## config.mk

```make
export PLATFORM = ihp-sg13g2
export DESIGN_NAME = idex_stage_reg
export DESIGN_NICKNAME = d
export VERILOG_FILES = /design/src/rtl/idex_stage_reg.sv
export SDC_FILE = /design/constraint.sdc
export NUM_CORES = 1
export LEC_CHECK = 0
export BUFFER_PORTS_ARGS = -buffer_cell sg13g2_buf_2
export CORE_ASPECT_RATIO = 0.7
export CORE_MARGIN = 20
export CORE_UTILIZATION = 45
export DETAILED_ROUTE_END_ITERATION = 7
export PLACE_DENSITY = 0.79
export SYNTH_ARGS = -nofsm -noshare
export SYNTH_HDL_FRONTEND = slang
export SYNTH_SLANG_ARGS = --single-unit
export TNS_END_PERCENT = 50
```

## constraint.sdc

```tcl
create_clock -name clk -period 3.15 [get_ports clk]
set_input_delay 0.4725 -clock clk [delete_from_list [all_inputs] [get_ports clk]]
set_output_delay 0.4725 -clock clk [all_outputs]
set_load 0.01 [all_outputs]
```

## src/rtl/idex_stage_reg.sv

```systemverilog
`default_nettype none
// ============================================================================
// Module   : idex_stage_reg
// Purpose  : ID/EX pipeline register with load-use stall and bubble injection.
//            Optional WB->ID bypass of read data under `IDEX_WB_BYPASS_EN.
// Revision : 1.0 - initial release
// ============================================================================
module idex_stage_reg #(
  parameter int DATA_W   = 32,
  parameter int REG_W    = 5,
  parameter int ALUFUN_W = 6,
  parameter int CNT_W    = 16
) (
  input  logic                clk,
  input  logic                reset,
  input  logic                Hold,
  input  logic                Flush_IDEX,
  input  logic                Valid_ID,
  input  logic [DATA_W-1:0]   PC_ID,
  input  logic [DATA_W-1:0]   Databus1_ID,
  input  logic [DATA_W-1:0]   Databus2_ID,
  input  logic [DATA_W-1:0]   Imm_ID,
  input  logic [REG_W-1:0]    Read_register1_ID,
  input  logic [REG_W-1:0]    Read_register2_ID,
  input  logic [REG_W-1:0]    Rd_ID,
  input  logic                Use_rt_ID,
  input  logic                RegWrite_ID,
  input  logic                MemRead_ID,
  input  logic                MemWrite_ID,
  input  logic                ALUSrc1_ID,
  input  logic                ALUSrc2_ID,
  input  logic [1:0]          MemtoReg_ID,
  input  logic [1:0]          RegDst_ID,
  input  logic [ALUFUN_W-1:0] ALUFun_ID,
  input  logic                RegWrite_MEMWB,
  input  logic [REG_W-1:0]    Write_Register_MEMWB,
  input  logic [DATA_W-1:0]   Databus3_WB,
  output logic [DATA_W-1:0]   PC_IDEX,
  output logic [DATA_W-1:0]   Databus1_IDEX,
  output logic [DATA_W-1:0]   Databus2_IDEX,
  output logic [DATA_W-1:0]   Imm_IDEX,
  output logic [REG_W-1:0]    Read_register1_IDEX,
  output logic [REG_W-1:0]    Read_register2_IDEX,
  output logic [REG_W-1:0]    Rd_IDEX,
  output logic                RegWrite_IDEX,
  output logic                MemRead_IDEX,
  output logic                MemWrite_IDEX,
  output logic                ALUSrc1_IDEX,
  output logic                ALUSrc2_IDEX,
  output logic [1:0]          MemtoReg_IDEX,
  output logic [1:0]          RegDst_IDEX,
  output logic [ALUFUN_W-1:0] ALUFun_IDEX,
  output logic                Valid_IDEX,
  output logic                Stall,
  output logic [CNT_W-1:0]    Bubble_count
);

  typedef struct packed {
    logic [DATA_W-1:0]   pc;
    logic [DATA_W-1:0]   db1;
    logic [DATA_W-1:0]   db2;
    logic [DATA_W-1:0]   imm;
    logic [REG_W-1:0]    rs;
    logic [REG_W-1:0]    rt;
    logic [REG_W-1:0]    rd;
    logic                regwrite;
    logic                memread;
    logic                memwrite;
    logic                alusrc1;
    logic                alusrc2;
    logic [1:0]          memtoreg;
    logic [1:0]          regdst;
    logic [ALUFUN_W-1:0] alufun;
    logic                valid;
  } idex_t;

  localparam logic [CNT_W-1:0] c_CNT_MAX = {CNT_W{1'b1}};

  idex_t            stage_q, stage_d;
  logic [CNT_W-1:0] bubble_cnt_q, bubble_cnt_d;
  logic             w_haz;
  logic             w_bubble;
  logic [DATA_W-1:0] w_db1_sel;
  logic [DATA_W-1:0] w_db2_sel;

`ifdef IDEX_WB_BYPASS_EN
  // Register file lacks write-before-read, so take the value WB is writing now.
  logic w_byp1, w_byp2;
  assign w_byp1 = RegWrite_MEMWB && (Write_Register_MEMWB != '0) &&
                  (Write_Register_MEMWB == Read_register1_ID);
  assign w_byp2 = RegWrite_MEMWB && (Write_Register_MEMWB != '0) &&
                  (Write_Register_MEMWB == Read_register2_ID);
  assign w_db1_sel = w_byp1 ? Databus3_WB : Databus1_ID;
  assign w_db2_sel = w_byp2 ? Databus3_WB : Databus2_ID;
`else
  logic unused_bypass;
  assign unused_bypass = &{1'b0, RegWrite_MEMWB, Write_Register_MEMWB, Databus3_WB};
  assign w_db1_sel = Databus1_ID;
  assign w_db2_sel = Databus2_ID;
`endif

  assign w_haz = stage_q.valid && stage_q.memread && (stage_q.rt != '0) &&
                 ((stage_q.rt == Read_register1_ID) ||
                  (Use_rt_ID && (stage_q.rt == Read_register2_ID)));
  assign Stall    = w_haz && !Flush_IDEX && Valid_ID;
  assign w_bubble = Flush_IDEX || Stall;

  always_comb begin
    stage_d      = stage_q;
    bubble_cnt_d = bubble_cnt_q;
    if (!Hold) begin
      if (w_bubble) begin
        // Zeroed register numbers keep the forwarding unit from matching.
        stage_d = '0;
        if (bubble_cnt_q != c_CNT_MAX) begin
          bubble_cnt_d = bubble_cnt_q + 1'b1;
        end
      end else begin
        stage_d.pc       = PC_ID;
        stage_d.db1      = w_db1_sel;
        stage_d.db2      = w_db2_sel;
        stage_d.imm      = Imm_ID;
        stage_d.rs       = Read_register1_ID;
        stage_d.rt       = Read_register2_ID;
        stage_d.rd       = Rd_ID;
        stage_d.regwrite = RegWrite_ID & Valid_ID;
        stage_d.memread  = MemRead_ID  & Valid_ID;
        stage_d.memwrite = MemWrite_ID & Valid_ID;
        stage_d.alusrc1  = ALUSrc1_ID  & Valid_ID;
        stage_d.alusrc2  = ALUSrc2_ID  & Valid_ID;
        stage_d.memtoreg = MemtoReg_ID & {2{Valid_ID}};
        stage_d.regdst   = RegDst_ID   & {2{Valid_ID}};
        stage_d.alufun   = ALUFun_ID   & {ALUFUN_W{Valid_ID}};
        stage_d.valid    = Valid_ID;
      end
    end
  end

  always_ff @(posedge clk or negedge reset) begin
    if (!reset) begin
      stage_q      <= '0;
      bubble_cnt_q <= '0;
    end else begin
      stage_q      <= stage_d;
      bubble_cnt_q <= bubble_cnt_d;
    end
  end

  assign PC_IDEX             = stage_q.pc;
  assign Databus1_IDEX       = stage_q.db1;
  assign Databus2_IDEX       = stage_q.db2;
  assign Imm_IDEX            = stage_q.imm;
  assign Read_register1_IDEX = stage_q.rs;
  assign Read_register2_IDEX = stage_q.rt;
  assign Rd_IDEX             = stage_q.rd;
  assign RegWrite_IDEX       = stage_q.regwrite;
  assign MemRead_IDEX        = stage_q.memread;
  assign MemWrite_IDEX       = stage_q.memwrite;
  assign ALUSrc1_IDEX        = stage_q.alusrc1;
  assign ALUSrc2_IDEX        = stage_q.alusrc2;
  assign MemtoReg_IDEX       = stage_q.memtoreg;
  assign RegDst_IDEX         = stage_q.regdst;
  assign ALUFun_IDEX         = stage_q.alufun;
  assign Valid_IDEX          = stage_q.valid;
  assign Bubble_count        = bubble_cnt_q;

endmodule
`default_nettype wire

```

### Word level (Yosys, flattened, before mapping)

Index checks and enable logic that the tools add are counted.

| storage, ports and cells | value |
|---|---|
| bits in writable memories | 0 |
| latch bits | 0 |
| register bits after elaboration | 175 |
| bits in read-only memories | 0 |
| memories kept | 0 |

| cells by class | value |
|---|---|
| multipliers | 0 |
| equal/unequal tests | 3 |
| reduce and logical (&&, ||, !) cells | 11 |
| shift operators | 0 |
| order comparisons | 0 |
| $add $sub $neg | 1 |
| bitwise gates (word level) | 9 |
| muxes and demuxes | 1 |
| divide/modulo/power cells | 0 |

Operators with widths:

| operator | count |
|---|---|
| $mux W159 | 1 |
| $add A16 B1 Y16 const B | 1 |
| $ne A16 B16 Y1 const B | 1 |
| $eq A5 B5 Y1 | 2 |
| $and A6 B6 Y6 | 1 |
| $logic_and A1 B1 Y1 | 6 |
| $and A1 B1 Y1 | 5 |
| $reduce_bool A5 Y1 | 1 |
| $and A2 B2 Y2 | 2 |
| $reduce_and A3 Y1 | 1 |
| $logic_or A1 B1 Y1 | 2 |
| $logic_not A1 Y1 | 1 |
| $not A1 Y1 | 1 |

### Longest topological paths before layout

Gate-level depths: netlist of run 1.

| depth | value |
|---|---|
| depth after elaboration | 8 |
| gate-level depth with buffers | 10 |

### Least setup slack after synthesis of run 1

No wires, ideal clock.

| timing path | value |
|---|---|
| path kind | input -> register |
| from | input port Read_register2_ID[3] |
| to | register stage_q, in the netlist Databus1_IDEX[0] |
| path buffers | 4 |
| stages on the path | 10 |
| library setup time | 0.119 ns |
| arrival | 1.425 ns |
| slack | 1.606 ns |
| required time | 3.031 ns |
| path through | xor2_1 nor4_2 a22oi_1 o21ai_1 buf_4 nor2_2 buf_4 buf_16 buf_8 a21o_1 |

| on the way | value |
|---|---|
| longest elaborated chain between the ends | 8 |

Ends and longest elaborated chain:

| what | RTL line | text |
|---|---|---|
| from (decl) | 24 | `input logic [REG_W-1:0] Read_register2_ID,` |
| $eq A5 B5 Y1 | 104 | `(Use_rt_ID && (stage_q.rt == Read_register2_ID)));` |
| $logic_and A1 B1 Y1 | 104 |  |
| $logic_or A1 B1 Y1 | 103 | `((stage_q.rt == Read_register1_ID) \|\|` |
| $logic_and A1 B1 Y1 | 102 | `assign w_haz = stage_q.valid && stage_q.memread && (stage_q.rt != '0) &&` |
| $logic_and A1 B1 Y1 (2 in a row) | 105 | `assign Stall = w_haz && !Flush_IDEX && Valid_ID;` |
| $logic_or A1 B1 Y1 | 106 | `assign w_bubble = Flush_IDEX \|\| Stall;` |
| $mux W159 | 112 | `if (w_bubble) begin` |
| to (signal assigned) | 144 | `stage_q <= stage_d;` |
| to (decl) | 79 | `idex_t stage_q, stage_d;` |

No other way between the ends.
A chain may end at the register's enable or synchronous reset.

### Worst setup path in the final report of run 1

| timing path | value |
|---|---|
| from | register stage_q, in the netlist Read_register2_IDEX[2] |
| to | register stage_q, in the netlist Databus2_IDEX[3] |

| on the way | value |
|---|---|
| longest elaborated chain between the ends | 8 |
| elaborated cells between the ends (all ways) | 11 |

Ends and longest elaborated chain:

| what | RTL line |
|---|---|
| $eq A5 B5 Y1 | 104 |
| $logic_and A1 B1 Y1 | 104 |
| $logic_or A1 B1 Y1 | 103 |
| $logic_and A1 B1 Y1 (*) | 102 |
| $logic_and A1 B1 Y1 (*) (2 in a row) | 105 |
| $logic_or A1 B1 Y1 (*) | 106 |
| $mux W159 (*) | 112 |

Mark *: on every way between the ends. The rest lies on a longest branch, timed or not.

==> impl_metrics.env, run 1 <==
export IMPL_min_to="Imm_IDEX[3]$_DFFE_PN0N_"
export IMPL_syn_area_per_cell_um2=22.2
export IMPL_diodes=0
export IMPL_cts_buffers=49
export IMPL_slowest_stage="dfrbpq_1"
export IMPL_portBuffers=339
export IMPL_crit_buf_inv=4
export IMPL_io_pins=378
export IMPL_dp_worst_setup_slack_ps=943
export IMPL_postCtsSetupBuffers=0
export IMPL_max_stage_delay_ps=260
export IMPL_hold_violations=0
export IMPL_power_density_nw_per_um2=332
export IMPL_ant_nets=0
export IMPL_multi_input_area_um2=4320
export IMPL_setup_slack_ps=1200
export IMPL_ff_latch_area_um2=8570
export IMPL_grt_max_degree=17
export IMPL_ctsResizeCount=0
export IMPL_ys_ff_latch=175
export IMPL_p_leak_nw=799
export IMPL_dieArea_um2=45300
export IMPL_drcViolationCount=0
export IMPL_die_h_um=184
export IMPL_wl_um=34000
export IMPL_ctsHoldBuffers=0
export IMPL_coreArea_um2=28700
export IMPL_ys_seq_area_frac=0.641
export IMPL_cts_buffer_depth=3
export IMPL_crit_chain="xor2_1 > nor4_2 > a22oi_1 > o21ai_1 > nor2_2 > buf_2 > buf_1 > buf_1 > buf_1 > a21o_1"
export IMPL_path_clk_slew_ps=30
export IMPL_irDropWorstVdd_v=0.00749
export IMPL_metal2Wirelength_um=17900
export IMPL_insertion_delay_ps=360
export IMPL_reg2regPathDepth=10
export IMPL_status="finished with violations"
export IMPL_min_path_cells=2
export IMPL_critical_path_arrival_ps=2190
export IMPL_grt_pass1_vias=6536
export IMPL_synth_nets=805
export IMPL_gr_total_overflow=0
export IMPL_fmax_mhz=513
export IMPL_fin_cells=1054
export IMPL_dr_wl_metal3_um=15800
export IMPL_syn_inst=603
export IMPL_yosys_warnings=1
export IMPL_finalSetupTns_ps=0
export IMPL_r2r_setup_slack_ps=1200
export IMPL_tightestPinTransition_ps=368
export IMPL_cts_tree="built"
export IMPL_fin_hold_ws_ps=291
export IMPL_final_max_slew_viol_count=0
export IMPL_via_count=5904
export IMPL_nWellTaps=0
export IMPL_ys_types=28
export IMPL_fp_dieW_um=246
export IMPL_drt_wirelength_per_cell_um=32.3
export IMPL_wl_metal4_um=294
export IMPL_drive_gt1_frac=0.374
export IMPL_required_ps=3390
export IMPL_relSlewSlack=0.853
export IMPL_finalSetupViolCount=0
export IMPL_area_growth_pct=36.1
export IMPL_syn_cell_area_um2=13400
export IMPL_num_rows=37
export IMPL_dp_hpwl_um=27400
export IMPL_startpoint_type="register"
export IMPL_min_path_type="in2reg"
export IMPL_cp_end_kind="register"
export IMPL_rr_endpoint="Databus2_IDEX[3]$_DFFE_PN0N_"
export IMPL_crit_family="buffers and inverters"
export IMPL_path_depth=10
export IMPL_nFillCells=1419
export IMPL_drt_pass1_iterations=4
export IMPL_maxCapViolations=0
export IMPL_grt_usage=0.0970
export IMPL_gp_congestion=0.642
export IMPL_clock_skew_ps=7.54
export IMPL_clock_sinks=175
export IMPL_min_from="Imm_ID[3]"
export IMPL_drt_initial_drc_count=313
export IMPL_path_max_fanout=8
export IMPL_vias_per_cell=5.60
export IMPL_root_buffer="buf_8"
export IMPL_r2r_start="Read_register2_IDEX[2]$_DFFE_PN0N_"
export IMPL_drv_fanout=1
export IMPL_grt_pass1_wl_um=49700
export IMPL_violations="fanout limit"
export IMPL_start_util=0.465
export IMPL_worstSetupPathType="reg2reg"
export IMPL_rsz0062_at_grt="no"
export IMPL_antenna_found_initial=0
export IMPL_critPathMostFrequentCell="buf_1"
export IMPL_final_nets=1243
export IMPL_finalCritPeriodShare=0.619
export IMPL_htreeDepth=5
export IMPL_dp_cells=990
export IMPL_min_period_ps=1950
==> power by group <==
group,total [mW],internal [mW],switching (mW)
combinational,0.495,0.256,0.238
sequential,3.30,3.22,0.0763
clock,2.24,1.52,0.719
==> final cells by class <==
class | count | share of cell area
clock inverters | 15 | 0.00449
multi-input cells | 387 | 0.237
clock buffers | 49 | 0.0827
repair buffers | 424 | 0.203
inverters | 4 | 0.00120
flip-flops and latches | 175 | 0.471
==> layer usage <==
| layer | up-vias | track usage | share of wire |
|---|---|---|---|
| Metal1 | 3069 | - | - |
| Metal3 | 44 | 0.162 | 0.47 |
| Metal5 | - | 0 | 0 |
| Metal4 | 0 | 0 | 0.0086 |
| Metal2 | 2791 | 0.234 | 0.53 |
==> placed cells by master (no fill, tap or decap) <==
cell	netlist	layout
mux2_1	2	2
nand3_1	5	5
nor2_1	2	2
xor2_1	10	10
nand2_1	7	7
buf_8	7	33
nor4_2	2	2
xnor2_1	13	13
and3_1	1	1
dfrbpq_1	175	175
and4_1	7	7
and2_1	160	160
nor2b_1	1	1
a21o_1	159	159
o21ai_1	3	3
inv_1	4	19
nor2_2	1	1
a21oi_1	2	2
buf_1	18	84
buf_16	1	16
nor3_2	2	2
nand2b_1	1	1
a221oi_1	1	1
buf_2	8	340
nand4_1	6	6
nor4_1	1	1
a22oi_1	1	1
==> cell usage after synthesis <==
master | count | area share
dfrbpq_1 | 175 | 0.64
and3_1 | 1 | 0.00095
nor2_2 | 1 | 0.00081
buf_8 | 7 | 0.012
a21o_1 | 159 | 0.15
nor4_1 | 1 | 0.00081
a22oi_1 | 1 | 0.00081
nor4_2 | 2 | 0.0033
a221oi_1 | 1 | 0.0011
buf_16 | 1 | 0.0034
and2_1 | 160 | 0.11
xor2_1 | 10 | 0.011
inv_1 | 4 | 0.0016
buf_4 | 3 | 0.0033
nor3_2 | 2 | 0.0024
nor2_1 | 2 | 0.0011
xnor2_1 | 13 | 0.014
nand2_1 | 7 | 0.0038
nand3_1 | 5 | 0.0034
o21ai_1 | 3 | 0.0020
nand2b_1 | 1 | 0.00068
a21oi_1 | 2 | 0.0014
and4_1 | 7 | 0.0076
nor2b_1 | 1 | 0.00068
buf_1 | 18 | 0.0098
buf_2 | 8 | 0.0054
nand4_1 | 6 | 0.0049
mux2_1 | 2 | 0.0027
==> worst max-delay path by stage <==
| stage | startpoint | end | slack (ps) |
|---|---|---|---|
| 2_1_floorplan | Read_register2_ID[3] | Databus1_IDEX[0]$_DFFE_PN0N_ | 1610 |
| 3_3_place_gp | Read_register1_ID[3] | Databus2_IDEX[3]$_DFFE_PN0N_ | 990 |
| 3_5_place_dp | Read_register1_ID[3] | Imm_IDEX[25]$_DFFE_PN0N_ | 940 |
| 4_1_cts | Read_register2_IDEX[2]$_DFFE_PN0N_ | Imm_IDEX[15]$_DFFE_PN0N_ | 1180 |
| 5_1_grt | Read_register2_IDEX[3]$_DFFE_PN0N_ | Databus2_IDEX[3]$_DFFE_PN0N_ | 1020 |
| 6_report | Read_register2_IDEX[2]$_DFFE_PN0N_ | Databus2_IDEX[3]$_DFFE_PN0N_ | 1200 |
==> through the flow <==
stage / cell area, um2 / power [mW] / util
after detailed placement: 16600 / 3.82 / 0.578
after floorplan: 13400 / 3.51 / -
final: 18200 / 6.03 / 0.633
after CTS: 18200 / 6.05 / 0.633
after global placement: 16600 / 3.80 / 0.578
after global routing: 18200 / 6.20 / 0.633
==> kinds of logic (layout without fill, tap and decap cells) <==
family,after synthesis,after routing,share of synthesized area
multiplexers,2,2,0.00271
buffers and inverters,41,492,0.0358
AND/OR/NAND/NOR,196,196,0.139
AO/OA/AOI/OAI,166,166,0.156
XOR/XNOR,23,23,0.0250
flip-flops,175,175,0.641
==> worst register-to-register path, delay by kind of cell, from the launching register on <==
kind            cells  stage delay (ps)
buf+inv             4              730
compound gates      3              390
simple gates        2              280
flops               1              260
xor+xnor            1              160
==> registers in the layout, summed over array words and instances, names as in the netlist <==
register / cells
MemtoReg_IDEX: 2
ALUSrc1_IDEX: 1
ALUSrc2_IDEX: 1
Rd_IDEX: 5
MemWrite_IDEX: 1
Read_register2_IDEX: 5
Imm_IDEX: 32
RegDst_IDEX: 2
Read_register1_IDEX: 5
MemRead_IDEX: 1
Databus2_IDEX: 32
ALUFun_IDEX: 6
Valid_IDEX: 1
RegWrite_IDEX: 1
Bubble_count: 16
PC_IDEX: 32
Databus1_IDEX: 32
(Power assumes the default switching activity.)
==> run 2, diff against run 1 <==
- clock period: 3.15 -> 1.85 ns (I/O delays scaled with it)
==> impl_metrics.env, run 2 (same netlist as run 1, synthesis figures left out) <==
export IMPL_critical_path_arrival_ps=1880
export IMPL_gr_total_overflow=0
export IMPL_dp_worst_setup_slack_ps=153
export IMPL_nFillCells=1388
export IMPL_switching_power_mw=1.75
export IMPL_cp_end_kind="register"
export IMPL_violations="fanout limit"
export IMPL_cts_buffer_depth=3
export IMPL_finalSetupViolCount=0
export IMPL_final_cell_mix="341 x buf_2, 175 x dfrbpq_1, 160 x and2_1, 159 x a21o_1, 87 x buf_1"
export IMPL_min_period_ps=1630
export IMPL_antenna_found_initial=0
export IMPL_finalCritPeriodShare=0.882
export IMPL_num_rows=37
export IMPL_rr_endpoint="PC_IDEX[2]$_DFFE_PN0N_"
export IMPL_use_metal3=0.166
export IMPL_min_from="Databus1_ID[23]"
export IMPL_switching_share=0.170
export IMPL_drt_initial_drc_count=269
export IMPL_p_leak_nw=801
export IMPL_diodes=0
export IMPL_path_clk_slew_ps=30
export IMPL_pwr_share_clk=0.370
export IMPL_final_nets=1252
export IMPL_gp_congestion=0.647
export IMPL_drt_pass1_iterations=5
export IMPL_insertion_delay_ps=370
export IMPL_area_growth_pct=36.9
export IMPL_fp_dieW_um=246
export IMPL_final_max_slew_viol_count=0
export IMPL_ant_nets=0
export IMPL_dieArea_um2=45300
export IMPL_finalSetupTns_ps=0
export IMPL_busiest_layer="Metal2"
export IMPL_setup_slack_ps=218
export IMPL_htreeDepth=5
export IMPL_drt_wirelength_per_cell_um=31.7
export IMPL_worstSetupPathType="reg2reg"
export IMPL_final_common_cell="buf_2"
export IMPL_power_density_nw_per_um2=561
export IMPL_cts_tree="built"
export IMPL_nWellTaps=0
export IMPL_r2r_start="Read_register2_IDEX[0]$_DFFE_PN0N_"
export IMPL_portBuffers=339
export IMPL_wl_um=33700
export IMPL_pwr_share_seq=0.547
export IMPL_dp_hpwl_um=27500
export IMPL_p_int_mw=8.52
export IMPL_drive_gt1_frac=0.376
export IMPL_r2r_setup_slack_ps=220
export IMPL_die_h_um=184
export IMPL_maxCapViolations=0
export IMPL_tightestPinTransition_ps=388
export IMPL_min_path_cells=2
export IMPL_io_pins=378
export IMPL_required_ps=2100
export IMPL_grt_pass1_wl_um=49500
export IMPL_irDropWorstVdd_v=0.00749
export IMPL_use_metal2=0.229
export IMPL_path_max_fanout=8
export IMPL_grt_max_degree=17
export IMPL_via_count=5930
export IMPL_drv_fanout=1
export IMPL_rsz0062_at_grt="no"
export IMPL_clock_sinks=175
export IMPL_pwr_share_comb=0.083
export IMPL_grt_usage=0.0970
export IMPL_vias_per_cell=5.58
export IMPL_metal4_usage=0.000491
export IMPL_reg2regPathDepth=8
export IMPL_start_util=0.465
export IMPL_clock_skew_ps=6.36
export IMPL_startpoint_type="register"
export IMPL_postCtsSetupBuffers=0
export IMPL_relSlewSlack=0.845
export IMPL_fmax_mhz=613
export IMPL_coreArea_um2=28700
export IMPL_min_path_type="in2reg"
export IMPL_status="finished with violations"
export IMPL_root_buffer="buf_8"
export IMPL_hold_violations=0
export IMPL_ctsResizeCount=0
export IMPL_grt_pass1_vias=6494
export IMPL_drcViolationCount=0
export IMPL_ctsHoldBuffers=0
export IMPL_min_to="Databus1_IDEX[23]$_DFFE_PN0N_"
export IMPL_cts_buffers=49
[run 2: power by group through the flow]
stage | registers (mW) | clock network, mW | logic (mW)
2_1_floorplan | 5.69 | 0 | 0.293
3_3_place_gp | 5.64 | 0 | 0.843
3_5_place_dp | 5.65 | 0 | 0.856
4_1_cts | 5.62 | 3.83 | 0.860
5_1_grt | 5.64 | 4.00 | 0.926
6_report | 5.62 | 3.80 | 0.852
[run 2: metrics by stage]
step	cell area (um2)	power [mW]	utilization	instances	hold WS, ps
2_1_floorplan	13400	5.98	-	603	294
3_5_place_dp	16700	6.51	0.582	999	291
4_1_cts	18300	10.3	0.637	1063	67.7
6_report	18300	10.3	0.637	1063	95.2
5_1_grt	18300	10.6	0.637	1063	60.5
3_3_place_gp	16700	6.48	0.582	999	289
[run 2: final cells by class]
cell class              count  area, um2  share of cell area
flip-flops and latches    175       8570               0.468
repair buffers            433       3810               0.208
clock inverters            15       81.6             0.00446
clock buffers              49       1500              0.0822
inverters                   4       21.8             0.00119
multi-input cells         387       4320               0.236
[run 2: worst max path at each step]
stage	startpoint	end	slack (ps)	cells past startpoint
after floorplan	Read_register2_ID[3]	Databus1_IDEX[0]$_DFFE_PN0N_	500	10
after global placement	Read_register1_ID[3]	Databus1_IDEX[17]$_DFFE_PN0N_	210	9
after detailed placement	Read_register2_ID[0]	PC_IDEX[2]$_DFFE_PN0N_	150	9
after CTS	Read_register2_IDEX[0]$_DFFE_PN0N_	PC_IDEX[2]$_DFFE_PN0N_	210	8
after global routing	Read_register2_IDEX[0]$_DFFE_PN0N_	PC_IDEX[2]$_DFFE_PN0N_	60	8
final	Read_register2_IDEX[0]$_DFFE_PN0N_	PC_IDEX[2]$_DFFE_PN0N_	220	8
[run 2: layer usage]
layer,routed length (um),vias up
Metal5,11,-
Metal2,17400,2778
Metal3,15900,63
Metal1,-,3087
Metal4,365,2
[run 2: critical path, stage by stage (launching register included)]
cell	delay, ps
dfrbpq_1	260
xor2_1	180
nor4_2	80
a22oi_1	130
o21ai_1	110
nor2_2	240
buf_4	210
buf_1	170
a21o_1	140
==> run 3, diff against run 2 <==
- ABC_AREA: not set -> 1
- PLACE_DENSITY: 0.79 -> 0.74
==> impl_metrics.env, run 3 <==
export IMPL_yosys_warnings=1
export IMPL_ctsHoldBuffers=0
export IMPL_cp_end_kind="register"
export IMPL_final_cell_mix="354 x buf_2, 192 x inv_1, 174 x dfrbpq_1, 161 x nand3_1, 160 x o21ai_1"
export IMPL_crit_buf_inv=3
export IMPL_min_period_ps=1700
export IMPL_status="finished with violations"
export IMPL_max_stage_delay_ps=230
export IMPL_cts_tree="built"
export IMPL_r2r_setup_slack_ps=150
export IMPL_finalSetupTns_ps=0
export IMPL_multi_input_area_um2=3960
export IMPL_start_util=0.462
export IMPL_hold_violations=0
export IMPL_wl_metal4_um=346
export IMPL_drv_fanout=1
export IMPL_finalSetupViolCount=0
export IMPL_io_pins=378
export IMPL_num_rows=38
export IMPL_min_from="PC_ID[30]"
export IMPL_worstSetupPathType="reg2reg"
export IMPL_coreArea_um2=30200
export IMPL_syn_area_per_cell_um2=16.6
export IMPL_vias_per_cell=5.34
export IMPL_crit_chain="nand2_2 > nor3_2 > nand4_1 > buf_2 > nor3_2 > nand3_1 > nor3_2 > nand3_1 > buf_2 > buf_1 > nand3_1 > nand2_2"
export IMPL_metal4_usage=0
export IMPL_final_common_cell="buf_2"
export IMPL_drt_initial_drc_count=228
export IMPL_nWellTaps=0
export IMPL_drcViolationCount=0
export IMPL_crit_family="simple AND/OR/NAND/NOR gates"
export IMPL_final_max_slew_viol_count=0
export IMPL_wl_um=36000
export IMPL_path_clk_slew_ps=30
export IMPL_gr_total_overflow=0
export IMPL_critical_path_arrival_ps=1950
export IMPL_htreeDepth=5
export IMPL_fin_hold_ws_ps=71.5
export IMPL_min_to="PC_IDEX[30]$_DFFE_PN0N_"
export IMPL_clock_sinks=175
export IMPL_rr_endpoint="Bubble_count[1]$_DFFE_PN0P_"
export IMPL_area_growth_pct=37.9
export IMPL_path_max_fanout=6
export IMPL_metal2Wirelength_um=18100
export IMPL_fin_util=0.637
export IMPL_setup_slack_ps=149
export IMPL_syn_cell_area_um2=14000
export IMPL_tightestPinTransition_ps=236
export IMPL_p_total_mw=10.3
export IMPL_drt_wirelength_per_cell_um=27.4
export IMPL_finalCritPeriodShare=0.919
export IMPL_dp_worst_setup_slack_ps=-30.7
export IMPL_dr_wl_metal3_um=17600
export IMPL_grt_usage=0.0991
export IMPL_drt_pass1_iterations=4
export IMPL_use_metal3=0.174
export IMPL_portBuffers=339
export IMPL_fmax_mhz=588
export IMPL_grt_max_degree=17
export IMPL_ys_ff_latch=175
export IMPL_final_nets=1506
export IMPL_root_buffer="buf_8"
export IMPL_busiest_layer="Metal2"
export IMPL_die_h_um=187
export IMPL_syn_inst=841
export IMPL_r2r_start="Bubble_count[1]$_DFFE_PN0P_"
export IMPL_dieArea_um2=46900
export IMPL_grt_pass1_vias=7330
export IMPL_fp_dieW_um=250
export IMPL_irDropWorstVdd_v=0.00480
export IMPL_gp_congestion=0.623
export IMPL_fin_cells=1317
export IMPL_antenna_found_initial=0
export IMPL_min_path_type="in2reg"
export IMPL_dpl_cell_area_um2=17600
export IMPL_startpoint_type="register"
export IMPL_synth_area_leaders="dfrbpq_1 61%, nand3_1 10%, o21ai_1 10%"
export IMPL_drive_gt1_frac=0.340
export IMPL_grt_pass1_wl_um=52700
export IMPL_reg2regPathDepth=12
export IMPL_dp_hpwl_um=29400
export IMPL_slowest_stage="dfrbpq_1"
export IMPL_ff_latch_area_um2=8570
export IMPL_cts_buffers=49
export IMPL_via_count=7039
export IMPL_p_leak_nw=821
export IMPL_min_path_cells=3
export IMPL_required_ps=2100
export IMPL_yosysTopAreaCellShare=0.614
export IMPL_relSlewSlack=0.906
export IMPL_violations="fanout limit"
export IMPL_insertion_delay_ps=370
export IMPL_ant_nets=0
export IMPL_synth_flop_cell="dfrbpq_1"
export IMPL_yosysTopAreaCell="dfrbpq_1"
export IMPL_finalInstanceArea_um2=19200
export IMPL_synth_most_common_cell="inv_1"
export IMPL_ys_seq_area_frac=0.614
export IMPL_use_metal2=0.226
export IMPL_cts_buffer_depth=3
export IMPL_synth_nets=1043
export IMPL_yosys_top_cells_count="178 x inv_1, 175 x dfrbpq_1, 161 x nand3_1"
export IMPL_maxCapViolations=0
export IMPL_ys_types=22
export IMPL_power_density_nw_per_um2=536
export IMPL_dp_cells=1250
export IMPL_clock_skew_ps=6.05
export IMPL_nFillCells=1536
export IMPL_diodes=0
==> run 3: worst max path at each step <==
stage,start,end,slack [ps],depth (start not counted)
finish,Bubble_count[1]$_DFFE_PN0P_,Bubble_count[1]$_DFFE_PN0P_,150,12
global route,Bubble_count[1]$_DFFE_PN0P_,Bubble_count[3]$_DFFE_PN0P_,-5,12
CTS,Read_register2_IDEX[4]$_DFFE_PN0N_,ALUSrc2_IDEX$_DFFE_PN0N_,40,10
detailed placement,Read_register2_ID[4],ALUSrc2_IDEX$_DFFE_PN0N_,-30,11
global placement,Read_register2_ID[4],RegWrite_IDEX$_DFFE_PN0N_,40,11
floorplan,Bubble_count[0]$_DFFE_PN0P_,Bubble_count[10]$_DFFE_PN0P_,400,12
==> run 3: worst register-to-register path: stages (launching register included) <==
cell and delay, ps:
dfrbpq_1 230, nand2_2 100, nor3_2 140, nand4_1 130, buf_2 110, nor3_2 110
nand3_1 150, nor3_2 140, nand3_1 140, buf_2 130, buf_1 110, nand3_1 60
nand2_2 50
==> run 3: metal layers <==
metal / share of wire / vias up
Metal1: - / 3780
Metal2: 0.50 / 3181
Metal3: 0.49 / 78
Metal4: 0.0096 / 0
Metal5: 0 / -
==> run 3: power breakdown <==
group	switching (mW)	internal, mW
clock	1.22	2.59
combinational	0.502	0.407
sequential	0.117	5.48
==> run 3: cell type report <==
cell class | instances | area share
repair buffers | 466 | 0.216
clock inverters | 15 | 0.00424
multi-input cells | 433 | 0.206
clock buffers | 49 | 0.0782
inverters | 179 | 0.0508
flip-flops and latches | 175 | 0.446
==> run 3: timing repair <==
| item | 4_1_cts | 5_1_grt |
|---|---|---|
| setup buffers | 0 | 3 |
| gates resized for setup | 0 | 3 |
| endpoints found under the setup margin | 0 | 91 |
==> run 3: cells by family after synthesis <==
kind of cell | share of synthesized area
simple gates | 0.169
buf+inv | 0.102
flops | 0.614
compound gates | 0.106
xor+xnor | 0.00832
